[src/rtl/rx_acq_pkg.sv]
// Shared constants for the hydrophone acquisition sequencer: FSM encodings,
// default sample/complex widths, frame counter and timestamp widths.
package rx_acq_pkg;

    localparam int W_IN_DEF    = 12;
    localparam int W_OUT_DEF   = 13;
    localparam int FRAME_CNT_W = 16;
    localparam int TS_W        = 32;

    typedef logic [1:0] state_t;

    localparam state_t ST_IDLE  = 2'd0;
    localparam state_t ST_RUN   = 2'd1;
    localparam state_t ST_DRAIN = 2'd2;

endpackage

[src/rtl/rx_acq_ctrl_tick_gen.sv]
// Sample-period divider: counts 0..CLK_DIV-1 while enabled, tick at count 0,
// tick_next flags that the counter will sit at 0 in the following cycle.
module rx_tick_gen #(
    parameter int CLK_DIV = 20
) (
    input  logic clk,
    input  logic reset,
    input  logic clr,
    input  logic en,
    output logic tick,
    output logic tick_next
);
    localparam int CW = $clog2(CLK_DIV);
    localparam logic [CW-1:0] CNT_MAX = CW'(CLK_DIV - 1);

    logic [CW-1:0] cnt_reg;

    always_ff @(posedge clk or posedge reset) begin
        if (reset) begin
            cnt_reg <= '0;
        end else if (clr) begin
            cnt_reg <= '0;
        end else if (en) begin
            cnt_reg <= (cnt_reg == CNT_MAX) ? '0 : cnt_reg + CW'(1);
        end
    end

    assign tick      = en && (cnt_reg == '0);
    assign tick_next = clr || (en && (cnt_reg == CNT_MAX));

endmodule

[src/rtl/rx_acq_ctrl.sv]
// Acquisition sequencer for one hydrophone channel: paces real2cpx, captures
// re/im after CPX_LAT and frames them. RX_ACQ_TIMESTAMP_EN adds frm_ts.
module rx_acq_ctrl
    import rx_acq_pkg::*;
#(
    parameter int CLK_DIV   = 20,
    parameter int CPX_LAT   = 2,
    parameter int FRAME_LEN = 64,
    parameter int W_IN      = W_IN_DEF,
    parameter int W_OUT     = W_OUT_DEF
) (
    input  logic                   clk,
    input  logic                   reset,
    input  logic                   start,
    input  logic                   stop,
    input  logic [W_IN-1:0]        adc_data,
    output logic [W_IN-1:0]        x_rx,
    output logic                   data_rdy,
    input  logic [W_OUT-1:0]       cpx_re,
    input  logic [W_OUT-1:0]       cpx_im,
    output logic [W_OUT-1:0]       frm_re,
    output logic [W_OUT-1:0]       frm_im,
    output logic                   frm_valid,
    input  logic                   frm_ready,
    output logic                   frm_first,
    output logic                   frm_last,
    output logic                   busy,
    output logic                   overrun,
    output logic [FRAME_CNT_W-1:0] frame_cnt
`ifdef RX_ACQ_TIMESTAMP_EN
    , output logic [TS_W-1:0]      frm_ts
`endif
);
    localparam int LW = $clog2(CPX_LAT + 1);
    localparam int IW = $clog2(FRAME_LEN);
    localparam logic [IW-1:0] IDX_LAST = IW'(FRAME_LEN - 1);

    state_t                 state_reg, state_next;
    logic [W_IN-1:0]        x_rx_reg;
    logic [LW-1:0]          lat_reg;
    logic [IW-1:0]          idx_reg;
    logic [W_OUT-1:0]       frm_re_reg, frm_im_reg;
    logic                   frm_valid_reg, frm_first_reg, frm_last_reg;
    logic                   overrun_reg;
    logic [FRAME_CNT_W-1:0] frame_cnt_reg;

    logic start_acc, running, tick, tick_next, strobe_next, capture, room;

    assign start_acc = (state_reg == ST_IDLE) && start && !stop;
    assign running   = (state_reg != ST_IDLE);
    assign capture   = (lat_reg == LW'(1));
    assign room      = !frm_valid_reg || frm_ready;

    always_comb begin
        state_next = state_reg;
        case (state_reg)
            ST_IDLE:  if (start && !stop) state_next = ST_RUN;
            ST_RUN:   if (stop) state_next = ST_DRAIN;
            ST_DRAIN: if (capture && (idx_reg == IDX_LAST)) state_next = ST_IDLE;
            default:  state_next = ST_IDLE;
        endcase
    end

    rx_tick_gen #(.CLK_DIV(CLK_DIV)) u_tick (
        .clk       (clk),
        .reset     (reset),
        .clr       (start_acc),
        .en        (running),
        .tick      (tick),
        .tick_next (tick_next)
    );

    // x_rx is loaded one cycle ahead so it is already valid while data_rdy is high.
    assign strobe_next = (state_next != ST_IDLE) && tick_next;

    always_ff @(posedge clk or posedge reset) begin
        if (reset) begin
            state_reg <= ST_IDLE;
            x_rx_reg  <= '0;
            lat_reg   <= '0;
        end else begin
            state_reg <= state_next;
            if (strobe_next) x_rx_reg <= adc_data;
            if (tick) lat_reg <= LW'(CPX_LAT);
            else if (lat_reg != '0) lat_reg <= lat_reg - LW'(1);
        end
    end

    // Dropped samples still advance the index so frames stay time-aligned.
    always_ff @(posedge clk or posedge reset) begin
        if (reset) begin
            idx_reg       <= '0;
            frm_re_reg    <= '0;
            frm_im_reg    <= '0;
            frm_valid_reg <= 1'b0;
            frm_first_reg <= 1'b0;
            frm_last_reg  <= 1'b0;
            overrun_reg   <= 1'b0;
            frame_cnt_reg <= '0;
        end else begin
            if (capture) begin
                idx_reg <= (idx_reg == IDX_LAST) ? '0 : idx_reg + IW'(1);
                if (idx_reg == IDX_LAST) frame_cnt_reg <= frame_cnt_reg + FRAME_CNT_W'(1);
                if (room) begin
                    frm_re_reg    <= cpx_re;
                    frm_im_reg    <= cpx_im;
                    frm_valid_reg <= 1'b1;
                    frm_first_reg <= (idx_reg == '0);
                    frm_last_reg  <= (idx_reg == IDX_LAST);
                end else begin
                    overrun_reg <= 1'b1;
                end
            end else if (frm_valid_reg && frm_ready) begin
                frm_valid_reg <= 1'b0;
            end
            if (start_acc) overrun_reg <= 1'b0;
        end
    end

`ifdef RX_ACQ_TIMESTAMP_EN
    logic [TS_W-1:0] ts_cnt_reg, frm_ts_reg;

    always_ff @(posedge clk or posedge reset) begin
        if (reset) begin
            ts_cnt_reg <= '0;
            frm_ts_reg <= '0;
        end else begin
            ts_cnt_reg <= ts_cnt_reg + TS_W'(1);
            if (tick && (idx_reg == '0)) frm_ts_reg <= ts_cnt_reg;
        end
    end

    assign frm_ts = frm_ts_reg;
`else
    // Default build: no time-of-arrival counter.
`endif

    assign x_rx      = x_rx_reg;
    assign data_rdy  = tick;
    assign frm_re    = frm_re_reg;
    assign frm_im    = frm_im_reg;
    assign frm_valid = frm_valid_reg;
    assign frm_first = frm_first_reg;
    assign frm_last  = frm_last_reg;
    assign busy      = running;
    assign overrun   = overrun_reg;
    assign frame_cnt = frame_cnt_reg;

endmodule

[config.mk]
export PLATFORM = ihp-sg13g2
export DESIGN_NAME = rx_acq_ctrl
export DESIGN_NICKNAME = d
export VERILOG_FILES = /design/src/rtl/rx_acq_pkg.sv /design/src/rtl/rx_acq_ctrl_tick_gen.sv /design/src/rtl/rx_acq_ctrl.sv
export SDC_FILE = /design/constraint.sdc
export NUM_CORES = 1
export LEC_CHECK = 0
export BUFFER_PORTS_ARGS = -buffer_cell sg13g2_buf_2
export CAP_MARGIN = 20
export CORE_MARGIN = 20
export CORE_UTILIZATION = 50
export CTS_CLUSTER_SIZE = 6
export DETAILED_ROUTE_END_ITERATION = 16
export PLACE_DENSITY = 0.78
export SETUP_SLACK_MARGIN = 0.05
export SLEW_MARGIN = 20
export SYNTH_ARGS = -nofsm -noshare
export SYNTH_HDL_FRONTEND = slang
export SYNTH_SLANG_ARGS = --single-unit
[constraint.sdc]
create_clock -name clk -period 2.8 [get_ports clk]
set_clock_uncertainty 0.15 [all_clocks]
set_input_delay 0.7 -clock clk [delete_from_list [all_inputs] [get_ports clk]]
set_output_delay 0.7 -clock clk [all_outputs]
set_load 0.02 [all_outputs]
[ihp-sg13g2_excerpts/config.mk]
# Excerpt of ihp-sg13g2/config.mk
# A value set with ?= is a default, which the design's own settings replace.
export DONT_USE_CELLS += \
sg13g2_lgcp_1 \
sg13g2_sighold \
sg13g2_slgcp_1 \
sg13g2_dfrbp_2
export MIN_ROUTING_LAYER    ?= Metal2
export MAX_ROUTING_LAYER    ?= Metal5
[ihp-sg13g2_excerpts/tech.lef]
# Excerpt of ihp-sg13g2/lef/sg13g2_tech.lef
LAYER Metal2
  TYPE ROUTING ;
  DIRECTION VERTICAL ;
  PITCH 0.48 ;
  WIDTH 0.20 ;
END Metal2
LAYER Metal3
  TYPE ROUTING ;
  DIRECTION HORIZONTAL ;
  PITCH 0.42 ;
  WIDTH 0.20 ;
END Metal3
LAYER Metal4
  TYPE ROUTING ;
  DIRECTION VERTICAL ;
  PITCH 0.48 ;
  WIDTH 0.20 ;
END Metal4
LAYER Metal5
  TYPE ROUTING ;
  DIRECTION HORIZONTAL ;
  PITCH 0.42 ;
  WIDTH 0.20 ;
END Metal5
# Excerpt of ihp-sg13g2/lef/sg13g2_stdcell.lef
SITE CoreSite
  CLASS CORE ;
  SIZE 0.48 BY 3.78 ;
END CoreSite
[ihp-sg13g2_excerpts/setRC.tcl]
# Excerpt of ihp-sg13g2/setRC.tcl
# Resistance in kohm and capacitance in pF, per um of wire. Final timing uses extracted values instead.
set_layer_rc -layer Metal2 -resistance 2.53519E-03 -capacitance 1.69121E-04
set_layer_rc -layer Metal3 -resistance 1.54329E-03 -capacitance 1.82832E-04
set_layer_rc -layer Metal4 -resistance 6.31424E-04 -capacitance 1.66454E-04
set_layer_rc -layer Metal5 -resistance 6.84051E-04 -capacitance 8.57431E-05
set_wire_rc -signal -resistance 2.07259E-03 -capacitance 1.73072E-04
set_wire_rc -clock -resistance 2.48603E-03 -capacitance 1.44812E-04
[ihp-sg13g2_excerpts/cells.lib]
/* Parts of the Liberty data used for synthesis and timing (excerpt, values as in the source).
   Cells: for some kinds of gate, the type with the most instances after synthesis (run 1). It also
   covers part of the worst setup path after layout (run 1). Some of that path's arcs have their
   delay table, with only the index points near the path's slews and loads. Other cells, attributes
   and tables are omitted. */
/* ihp-sg13g2/lib/sg13g2_stdcell_typ_1p20V_25C.lib */
library (sg13g2_stdcell_typ_1p20V_25C) {
  delay_model : table_lookup;
  capacitive_load_unit (1,pf);
  leakage_power_unit : "1pW";
  time_unit : "1ns";
  voltage_unit : "1V";
  nom_temperature : 25;
  nom_voltage : 1.2;
  operating_conditions (sg13g2_stdcell_typ_1p20V_25C) {
    process : 1;
    temperature : 25;
    voltage : 1.2;
  }
  lu_table_template (TIMING_DELAY_7x7ds1) {
    variable_1 : input_net_transition;
    variable_2 : total_output_net_capacitance;
  }
  cell (sg13g2_buf_2) {
    area : 9.072;
    pin (X) {
      direction : "output";
      function : "A";
      timing () {
        related_pin : "A";
        timing_sense : positive_unate;
        timing_type : combinational;
        cell_rise (TIMING_DELAY_7x7ds1) {
          index_1 ("0.0966, 0.174, 0.3294");
          index_2 ("0.001, 0.0468");
          values ( \
            "0.0935084, 0.164723", \
            "0.117733, 0.190429", \
            "0.152792, 0.229717" \
          );
        }
      }
    }
    pin (A) {
      direction : "input";
      capacitance : 0.00261926;
    }
  }
  cell (sg13g2_dfrbpq_1) {
    area : 48.9888;
    cell_leakage_power : 510.516;
    pin (Q) {
      direction : "output";
      function : "IQ";
      timing () {
        related_pin : "CLK";
        timing_sense : non_unate;
        timing_type : rising_edge;
        cell_fall (TIMING_DELAY_7x7ds1) {
          index_1 ("0.0186, 0.0966");
          index_2 ("0.001, 0.0234, 0.039, 0.0648");
          values ( \
            "0.154285, 0.209118, 0.243731, 0.300859", \
            "0.191894, 0.246853, 0.281603, 0.338701" \
          );
        }
      }
    }
    pin (CLK) {
      direction : "input";
      capacitance : 0.00276968;
    }
    pin (D) {
      direction : "input";
      capacitance : 0.00141962;
    }
    pin (RESET_B) {
      direction : "input";
      capacitance : 0.00508666;
    }
    ff (IQ,IQN) {
      clear : "RESET_B'";
      clocked_on : "CLK";
      next_state : "D";
    }
  }
  cell (sg13g2_mux2_1) {
    area : 18.144;
    cell_leakage_power : 246.339;
    pin (X) {
      direction : "output";
      function : "(!S*A0)+(S*A1)";
    }
    pin (A0) {
      direction : "input";
      capacitance : 0.00278055;
    }
    pin (A1) {
      direction : "input";
      capacitance : 0.00288461;
    }
    pin (S) {
      direction : "input";
      capacitance : 0.00505031;
    }
  }
  cell (sg13g2_nor3_1) {
    area : 9.072;
    pin (Y) {
      direction : "output";
      function : "!(A+B+C)";
      timing () {
        related_pin : "C";
        timing_sense : negative_unate;
        timing_type : combinational;
        cell_rise (TIMING_DELAY_7x7ds1) {
          index_1 ("0.0186, 0.0966");
          index_2 ("0.001, 0.0234, 0.039");
          values ( \
            "0.05497, 0.255903, 0.392517", \
            "0.079928, 0.28532, 0.42247" \
          );
        }
      }
    }
    pin (A) {
      direction : "input";
      capacitance : 0.00301098;
    }
    pin (B) {
      direction : "input";
      capacitance : 0.00302226;
    }
    pin (C) {
      direction : "input";
      capacitance : 0.00289876;
    }
  }
  cell (sg13g2_or4_1) {
    area : 14.5152;
    pin (X) {
      direction : "output";
      function : "(A+B+C+D)";
      timing () {
        related_pin : "C";
        timing_sense : positive_unate;
        timing_type : combinational;
        cell_fall (TIMING_DELAY_7x7ds1) {
          index_1 ("0.0186, 0.0966, 0.174");
          index_2 ("0.001, 0.0234, 0.039");
          values ( \
            "0.166238, 0.252877, 0.294672", \
            "0.191865, 0.279143, 0.320768", \
            "0.213231, 0.301363, 0.343039" \
          );
        }
      }
    }
    pin (A) {
      direction : "input";
      capacitance : 0.00258785;
    }
    pin (B) {
      direction : "input";
      capacitance : 0.00249715;
    }
    pin (C) {
      direction : "input";
      capacitance : 0.00246439;
    }
    pin (D) {
      direction : "input";
      capacitance : 0.00238229;
    }
  }
  cell (sg13g2_xnor2_1) {
    area : 14.5152;
    cell_leakage_power : 194.767;
    pin (Y) {
      direction : "output";
      function : "!(A^B)";
    }
    pin (A) {
      direction : "input";
      capacitance : 0.00562179;
    }
    pin (B) {
      direction : "input";
      capacitance : 0.00508831;
    }
  }
}
Cells and area after synthesis (run 1), for the excerpt's cell types
- cells by type (cell ; count ; area (um2)):
    dfrbpq_1 ; 73 ; 3576.2
    mux2_1 ; 37 ; 671.3
    xnor2_1 ; 19 ; 275.8
    nor3_1 ; 5 ; 45.4
    or4_1 ; 1 ; 14.5
    buf_2 ; 1 ; 9.1
    other types (24) ; 92 ; 916.2
    all cells ; 228 ; 5508.5

Cell delays on the worst setup path of the routed design (run 1)
Extracted parasitics: loads include the wires, and delays are computed at the effective capacitance, not at the whole load.
- kind: register -> output
- launch clock arrival: 0.3264 ns
- arcs (cell ; arc ; transitions ; wire delay to the input (ns) ; input slew (ns) ; load (pF) ; arc delay (ns)):
    dfrbpq_1 ; CLK to Q ; rise to fall ; 0.0000 ; 0.0325 ; 0.0329 ; 0.2367
    or4_1 ; C to X ; fall to fall ; 0.0005 ; 0.1063 ; 0.0040 ; 0.2062
    nor3_1 ; C to Y ; fall to rise ; 0.0000 ; 0.0447 ; 0.0135 ; 0.1760
    buf_2 ; A to X ; rise to rise ; 0.0001 ; 0.2000 ; 0.0236 ; 0.1596
- arrival time: 1.1059 ns
- required time: 1.9500 ns
- setup slack: 0.8441 ns

==> results of run 1 <==
==> layout by cell type, fill, tap and decap left out, types with 6 or more instances in the layout <==
| master | instances |
|---|---|
| buf_1 | 15 |
| buf_2 | 104 |
| nor2_1 | 6 |
| o21ai_1 | 10 |
| nand2b_1 | 9 |
| xnor2_1 | 19 |
| buf_8 | 16 |
| nand2_1 | 10 |
| mux2_1 | 37 |
| dfrbpq_1 | 73 |
| nand4_1 | 11 |
| inv_1 | 13 |
| nand3_1 | 6 |
==> power by group <==
part,switching [uW],internal (uW)
registers,146,1910
clock network,273,437
logic,425,432
total,844,2780
==> synthesized netlist by cell type, types with 3 or more instances <==
| cell | number | share of area [%] |
|---|---|---|
| o21ai_1 | 10 | 1.6 |
| mux2_1 | 37 | 12 |
| buf_1 | 4 | 0.53 |
| and3_1 | 3 | 0.69 |
| xor2_1 | 3 | 0.79 |
| inv_1 | 6 | 0.59 |
| dfrbpq_1 | 73 | 65 |
| nand3_1 | 6 | 0.99 |
| and2_1 | 5 | 0.82 |
| xnor2_1 | 19 | 5.0 |
| nand4_1 | 11 | 2.2 |
| nand2_1 | 10 | 1.3 |
| nor3_1 | 5 | 0.82 |
| nand2b_1 | 9 | 1.5 |
| nor2_1 | 6 | 0.79 |
==> through the flow <==
stage | setup slack (ns) | hold WS, ns | instance area [sq um] | total power (uW)
global placement | 0.776 | 0.121 | 6500 | 2920
finish | 0.844 | 0.126 | 6930 | 3620
CTS | 0.821 | 0.130 | 6930 | 3660
global route | 0.733 | 0.142 | 6930 | 3780
detailed placement | 0.736 | 0.120 | 6500 | 2940
floorplan | 0.471 | 0.111 | 5510 | 2580
==> worst min path at each step <==
stage                  startpoint       endpoint  slack (ns)  cells past startpoint
floorplan              lat_reg[0]     lat_reg[0]        0.11                      1
global placement    frame_cnt[15]  frame_cnt[15]        0.12                      1
detailed placement  frame_cnt[15]  frame_cnt[15]        0.12                      1
CTS                 frame_cnt[15]  frame_cnt[15]        0.13                      1
global route        frame_cnt[15]  frame_cnt[15]        0.14                      1
finish              frame_cnt[15]  frame_cnt[15]        0.13                      1
==> critical path: stages, from the launching register on <==
cell	delay (ns)
dfrbpq_1	0.24
or4_1	0.21
nor3_1	0.18
buf_2	0.16
==> cell type report <==
| class | count | area [sq um] | share of cell area, % |
|---|---|---|---|
| Sequential cell | 73 | 3580 | 51.6 |
| Multi-Input combinational cell | 143 | 1840 | 26.5 |
| Inverter | 6 | 32.7 | 0.471 |
| Clock inverter | 7 | 38.1 | 0.550 |
| Timing Repair Buffer | 119 | 1050 | 15.2 |
| Clock buffer | 17 | 392 | 5.66 |
==> metal layers <==
layer   part of all wire [%]  up-vias  track usage, %
Metal1                     -     1130               -
Metal4                  0.45        0               0
Metal2                    56      879            17.0
Metal5                     0        -               0
Metal3                    44        8            10.9
==> cells by family (layout without fill, tap and decap cells) <==
kind of cell | count (synthesis) | in the layout | share of synthesized area (%)
flops | 73 | 73 | 64.9
mux | 39 | 39 | 12.9
xor+xnor | 22 | 22 | 5.80
compound gates | 16 | 16 | 2.90
buf+inv | 12 | 149 | 1.71
simple gates | 66 | 66 | 11.8
==> impl_metrics.env, run 1 <==
export IMPL_status="finished with violations"
export IMPL_violations="max-fanout violations"
export IMPL_grt_max_degree=17
export IMPL_ys_seq_area_share_pct=64.9
export IMPL_die_area_sq_mm=0.0210
export IMPL_regToRegEndpoint="x_rx[5]"
export IMPL_rows=27
export IMPL_wl_metal3_microns=4400
export IMPL_place_congestion=0.582
export IMPL_crit_fanout=8
export IMPL_cts_sinks=73
export IMPL_ys_seq_elements=73
export IMPL_p_leak_uw=0.281
export IMPL_fin_cells=365
export IMPL_end_kind="output pin"
export IMPL_io_pins=103
export IMPL_cts_tree="built"
export IMPL_rsz0062_at_grt="false"
export IMPL_min_period_ns=1.96
export IMPL_rr_startpoint="idx_reg[1]"
export IMPL_grt_pass1_vias=2224
export IMPL_post_route_period_util_pct=69.9
export IMPL_tns_ns=0
export IMPL_fmax_ghz=0.511
export IMPL_routed_via_density=5.53
export IMPL_r2r_setup_slack_ns=0.91
export IMPL_htreeDepth=4
export IMPL_dr_pass1_iters=4
export IMPL_cts_buffers=17
export IMPL_clock_path_buffers=2
export IMPL_cts_root_buf="buf_4"
export IMPL_grt_pass1_wl_microns=15600
export IMPL_r2r_cells=5
export IMPL_slew_viol_final=0
export IMPL_drc_errors=0
export IMPL_ctsResizeCount=0
export IMPL_antenna_found_initial=0
export IMPL_synthDistinctLibCells=30
export IMPL_via_count=2017
export IMPL_drt_antenna_violating_nets=0
export IMPL_synth_flop_cell="dfrbpq_1"
export IMPL_vdd_ir_drop_max_uv=3900
export IMPL_tightest_slew_ns=0.612
export IMPL_cap_violations=0
export IMPL_startpoint="u_tick.cnt_reg[2]"
export IMPL_hold_violations=0
export IMPL_dp_cells=341
export IMPL_worstSetupEndpoint="data_rdy"
export IMPL_power_density_mw_per_mm2=523
export IMPL_synth_area_per_cell_sq_um=24.2
export IMPL_relSlewSlack_pct=75.6
export IMPL_syn_num_nets=271
export IMPL_wl_metal4_microns=45
export IMPL_required_ns=1.95
export IMPL_synthCells=228
export IMPL_grt_overflow_total=0
export IMPL_die_w_microns=145
export IMPL_diodes=0
export IMPL_fp_dieH_microns=145
export IMPL_syn2layout_area_growth_pct=25.8
export IMPL_nets=403
export IMPL_cp_arrival_ns=1.11
export IMPL_start_kind="register"
export IMPL_wl_per_cell_microns=27.6
export IMPL_hold_class="register to register"
export IMPL_drive_gt1_share_pct=34.5
export IMPL_largest_reg_flops=16
export IMPL_clk_latency_ns=0.33
export IMPL_numPortBuffers=102
export IMPL_syn_area_sq_mm=0.00551
export IMPL_dp_final_hpwl_microns=8000
export IMPL_cts_clk_slew_worst_paths_ns=0.03
export IMPL_coreArea_sq_mm=0.0107
export IMPL_crit_type="register to output pin"
export IMPL_ctsHoldBuffers=0
export IMPL_drv_fanout=1
export IMPL_taps=0
export IMPL_fill_cells=519
export IMPL_utilization_pct=64.9
export IMPL_start_util_pct=51.6
export IMPL_totalWireLength_microns=10100
export IMPL_wl_metal2_microns=5650
export IMPL_drtIter0Drc=66
export IMPL_grt_usage_pct=6.79
export IMPL_setup_viol=0
export IMPL_yosys_warnings=1
export IMPL_postCtsSetupRepairBufs=0
No activity file was read; power rests on OpenSTA's default activity.
==> run 2, diff against run 1 <==
- clock period: 2.8 -> 1.9 ns (I/O delays scaled with it)
==> impl_metrics.env, run 2 (synthesized netlist as in run 1, its figures left out) <==
export IMPL_fin_cells=373
export IMPL_fp_dieH_microns=145
export IMPL_drive_gt1_share_pct=34.3
export IMPL_wl_metal4_microns=28
export IMPL_dp_cells=349
export IMPL_final_common_cell="buf_2"
export IMPL_cap_violations=0
export IMPL_p_leak_uw=0.278
export IMPL_crit_type="register to output pin"
export IMPL_slew_viol_final=0
export IMPL_drc_errors=0
export IMPL_cp_arrival_ns=1.10
export IMPL_wl_per_cell_microns=27.8
export IMPL_final_cell_mix="buf_2 (104), dfrbpq_1 (73), mux2_1 (37)"
export IMPL_grt_max_degree=17
export IMPL_diodes=0
export IMPL_numPortBuffers=102
export IMPL_power_density_mw_per_mm2=764
export IMPL_rows=27
export IMPL_clock_path_buffers=2
export IMPL_clk_latency_ns=0.33
export IMPL_multi_input_area_sq_mm=0.00184
export IMPL_ctsHoldBuffers=0
export IMPL_totalWireLength_microns=10400
export IMPL_htreeDepth=4
export IMPL_cts_clk_slew_worst_paths_ns=0.03
export IMPL_drt_antenna_violating_nets=0
export IMPL_drtIter0Drc=85
export IMPL_fmax_ghz=0.579
export IMPL_seq_area_sq_mm=0.00358
export IMPL_top_layer_used="Metal4"
export IMPL_dr_pass1_iters=4
export IMPL_wl_metal2_microns=5740
export IMPL_hold_class="register to register"
export IMPL_power_total_uw=5340
export IMPL_r2r_setup_slack_ns=0.24
export IMPL_post_route_period_util_pct=90.9
export IMPL_dp_final_hpwl_microns=8310
export IMPL_taps=0
export IMPL_antenna_found_initial=0
export IMPL_die_area_sq_mm=0.0210
export IMPL_routed_via_density=5.66
export IMPL_grt_overflow_total=0
export IMPL_required_ns=1.27
export IMPL_cts_sinks=73
export IMPL_grt_usage_pct=6.76
export IMPL_cts_root_buf="buf_4"
export IMPL_io_pins=103
export IMPL_drv_fanout=1
export IMPL_tightest_slew_ns=0.320
export IMPL_largest_reg_flops=16
export IMPL_start_kind="register"
export IMPL_setup_viol=0
export IMPL_violations="max-fanout violations"
export IMPL_via_count=2113
export IMPL_hold_violations=0
export IMPL_cts_buffers=17
export IMPL_tns_ns=0
export IMPL_nets=411
export IMPL_die_w_microns=145
export IMPL_coreArea_sq_mm=0.0107
export IMPL_relSlewSlack_pct=87.2
export IMPL_start_util_pct=51.6
export IMPL_end_kind="output pin"
export IMPL_vdd_ir_drop_max_uv=4250
export IMPL_syn2layout_area_growth_pct=27.0
export IMPL_grt_pass1_wl_microns=15500
export IMPL_cts_tree="built"
export IMPL_rsz0062_at_grt="false"
export IMPL_grt_pass1_vias=2240
export IMPL_wl_metal3_microns=4590
export IMPL_fill_cells=517
export IMPL_crit_fanout=8
export IMPL_status="finished with violations"
export IMPL_min_period_ns=1.73
export IMPL_place_congestion=0.573
==> run 2: cell count changes in the layout (fill, tap and decap cells not counted) <==
cell	before	now
buf_4	1	2
buf_1	15	22
inv_1	13	12
inv_2	0	1
==> run 2: routing by layer <==
layer / track usage (%) / vias to the layer above
Metal1: - / 1145
Metal2: 17.1 / 958
Metal3: 10.7 / 10
Metal4: 0 / 0
Metal5: 0 / -
==> run 2: power breakdown <==
part / total, uW / switching (uW) / internal, uW
combinational: 1270 / 625 / 640
sequential: 3040 / 226 / 2810
clock: 1040 / 395 / 644
total: 5340 / 1250 / 4100
==> run 2: cell type report <==
cell class,count,share of cell area (%)
clock buffer,17,5.60
clock inverter,7,0.545
inverter,6,0.493
multi-input combinational,143,26.3
sequential,73,51.1
timing repair buffer,127,16.0
==> run 2: per-stage QoR <==
stage                     cell area, sq um  setup slack (ns)  hold slack (ns)  util [%]
after global placement                6550             0.239            0.119      61.3
after detailed placement              6560             0.148            0.129      61.5
final                                 7000             0.172            0.136      65.5
after CTS                             6990             0.141            0.138      65.5
after global routing                  7000            0.0655            0.146      65.5
after floorplan                       5510             0.433            0.111         -
==> run 2: final timing paths <==
kind                                   start             to  cells after the start
setup reg to reg                  idx_reg[1]        x_rx[4]                      6
hold / removal                 frame_cnt[15]  frame_cnt[15]                      1
min in group asynchronous              reset      frm_re[6]                      2
hold reg to reg                frame_cnt[15]  frame_cnt[15]                      1
setup / recovery           u_tick.cnt_reg[2]       data_rdy                      3
max in group asynchronous              reset   frame_cnt[2]                      5
==> run 2: repair_timing <==
item,4_1_cts,5_1_grt
resized for setup,0,1
setup buffers,0,0
endpoints found under the setup margin,0,7
==> run 2: worst max-delay path, stage by stage (launching register included) <==
cell,delay [ns]
dfrbpq_1,0.23
or4_1,0.21
nor3_1,0.18
buf_2,0.16
==> run 3, diff against run 2 <==
- BUFFER_PORTS_ARGS: -buffer_cell sg13g2_buf_2 -> not set
- DONT_BUFFER_PORTS: not set -> 1
- PLACE_DENSITY: 0.78 -> 0.67
==> impl_metrics.env, run 3 (synthesized netlist as in run 1, its figures left out) <==
export IMPL_status="finished with violations"
export IMPL_violations="max-fanout violations"
export IMPL_drc_errors=0
export IMPL_seq_area_sq_mm=0.00358
export IMPL_power_switching_uw=1170
export IMPL_taps=0
export IMPL_numPortBuffers=0
export IMPL_fp_dieH_microns=145
export IMPL_min_to="state_reg[0]"
export IMPL_setup_viol=0
export IMPL_multi_input_area_sq_mm=0.00184
export IMPL_place_congestion=0.604
export IMPL_required_ns=1.27
export IMPL_cts_sinks=73
export IMPL_grt_overflow_total=0
export IMPL_start_kind="register"
export IMPL_grt_pass1_wl_microns=14300
export IMPL_ctsResizeCount=0
export IMPL_power_density_mw_per_mm2=829
export IMPL_cts_tree="built"
export IMPL_die_area_sq_mm=0.0210
export IMPL_cts_buffers=17
export IMPL_vdd_ir_drop_max_uv=6040
export IMPL_startpoint="u_tick.cnt_reg[4]"
export IMPL_final_cell_mix="dfrbpq_1 (73), mux2_1 (37), buf_1 (20)"
export IMPL_drtIter0Drc=75
export IMPL_seq_power_share_pct=66.4
export IMPL_r2r_setup_slack_ns=0.28
export IMPL_io_pins=103
export IMPL_diodes=0
export IMPL_hold_violations=0
export IMPL_rows=27
export IMPL_antenna_found_initial=0
export IMPL_p_clk_share_pct=20.7
export IMPL_power_frac_comb_pct=12.9
export IMPL_hold_class="input port to register"
export IMPL_largest_reg_flops=16
export IMPL_cp_arrival_ns=1.11
export IMPL_tightest_slew_ns=0.501
export IMPL_relSlewSlack_pct=80.0
export IMPL_post_route_period_util_pct=91.1
export IMPL_grt_max_degree=17
export IMPL_hp_start="stop"
export IMPL_nets=308
export IMPL_cts_root_buf="buf_4"
export IMPL_min_path_cells=1
export IMPL_tns_ns=0
export IMPL_rr_startpoint="idx_reg[1]"
export IMPL_via_count=1757
export IMPL_drv_fanout=1
export IMPL_die_w_microns=145
export IMPL_regToRegEndpoint="x_rx[2]"
export IMPL_wl_per_cell_microns=34.6
export IMPL_drive_gt1_share_pct=10.0
export IMPL_p_leak_uw=0.330
export IMPL_power_total_uw=5040
export IMPL_totalWireLength_microns=9350
export IMPL_rsz0062_at_grt="false"
export IMPL_cts_clk_slew_worst_paths_ns=0.03
export IMPL_coreArea_sq_mm=0.0107
export IMPL_postCtsSetupRepairBufs=0
export IMPL_end_kind="output pin"
export IMPL_crit_fanout=6
export IMPL_min_period_ns=1.73
export IMPL_slew_viol_final=0
export IMPL_start_util_pct=51.6
export IMPL_routed_via_density=6.51
export IMPL_crit_type="register to output pin"
export IMPL_grt_pass1_vias=1984
export IMPL_cap_violations=0
export IMPL_dr_pass1_iters=4
export IMPL_grt_usage_pct=6.35
export IMPL_final_common_cell="dfrbpq_1"
export IMPL_p_int_uw=3870
export IMPL_fmax_ghz=0.578
export IMPL_ctsHoldBuffers=0
export IMPL_dp_final_hpwl_microns=7340
export IMPL_clk_latency_ns=0.33
export IMPL_r2r_cells=5
export IMPL_drt_antenna_violating_nets=0
export IMPL_syn2layout_area_growth_pct=10.5
export IMPL_switching_share_pct=23.2
export IMPL_htreeDepth=4
export IMPL_fill_cells=524
export IMPL_clock_path_buffers=2
[run 3: cell count changes in the layout (fill, tap and decap cells not counted), sizes merged]
cell  before  now
buf      144   41
[run 3: worst max-delay path, cell delays in order (launching register included)]
cell	delay, ns
dfrbpq_1	0.22
or4_1	0.22
nor3_1	0.33
[run 3: area by class of cell]
type                       count  area share, %
multi-input combinational    143           30.2
inverter                       6          0.566
clock buffer                  17           6.44
timing repair buffer          24           3.40
sequential                    73           58.8
clock inverter                 7          0.626
[run 3: how the worst max path moves through the flow]
stage,end,cells after the start,slack (ns)
global placement,x_rx[0],5,0.26
CTS,data_rdy,2,0.12
floorplan,frame_cnt[0],1,0.43
detailed placement,x_rx[2],5,0.23
global route,data_rdy,2,0.07
finish,data_rdy,2,0.17
[run 3: power groups by stage]
stage	sequential [uW]	clock, uW	combinational [uW]
after global placement	3380	0	637
after floorplan	3250	0	550
final	3350	1040	652
after CTS	3370	1070	665
after detailed placement	3390	0	659
after global routing	3400	1130	724
[run 3: stage by stage]
stage	hold slack [ns]	worst slack [ns]	instance area [sq um]	utilization, %	instances
after floorplan	0.111	0.433	5510	-	228
after global placement	0.123	0.258	5660	53.0	246
after detailed placement	0.134	0.228	5660	53.0	246
after CTS	0.0372	0.124	6090	57.0	270
after global routing	0.0185	0.0712	6090	57.0	270
final	0.0510	0.169	6090	57.0	270
[run 3: routing by layer]
layer / wire [microns] / vias to the layer above / GRT usage (%)
Metal3: 4490 / 6 / 10.8
Metal2: 4840 / 807 / 15.1
Metal5: 0 / - / 0
Metal1: - / 944 / -
Metal4: 18 / 0 / 0
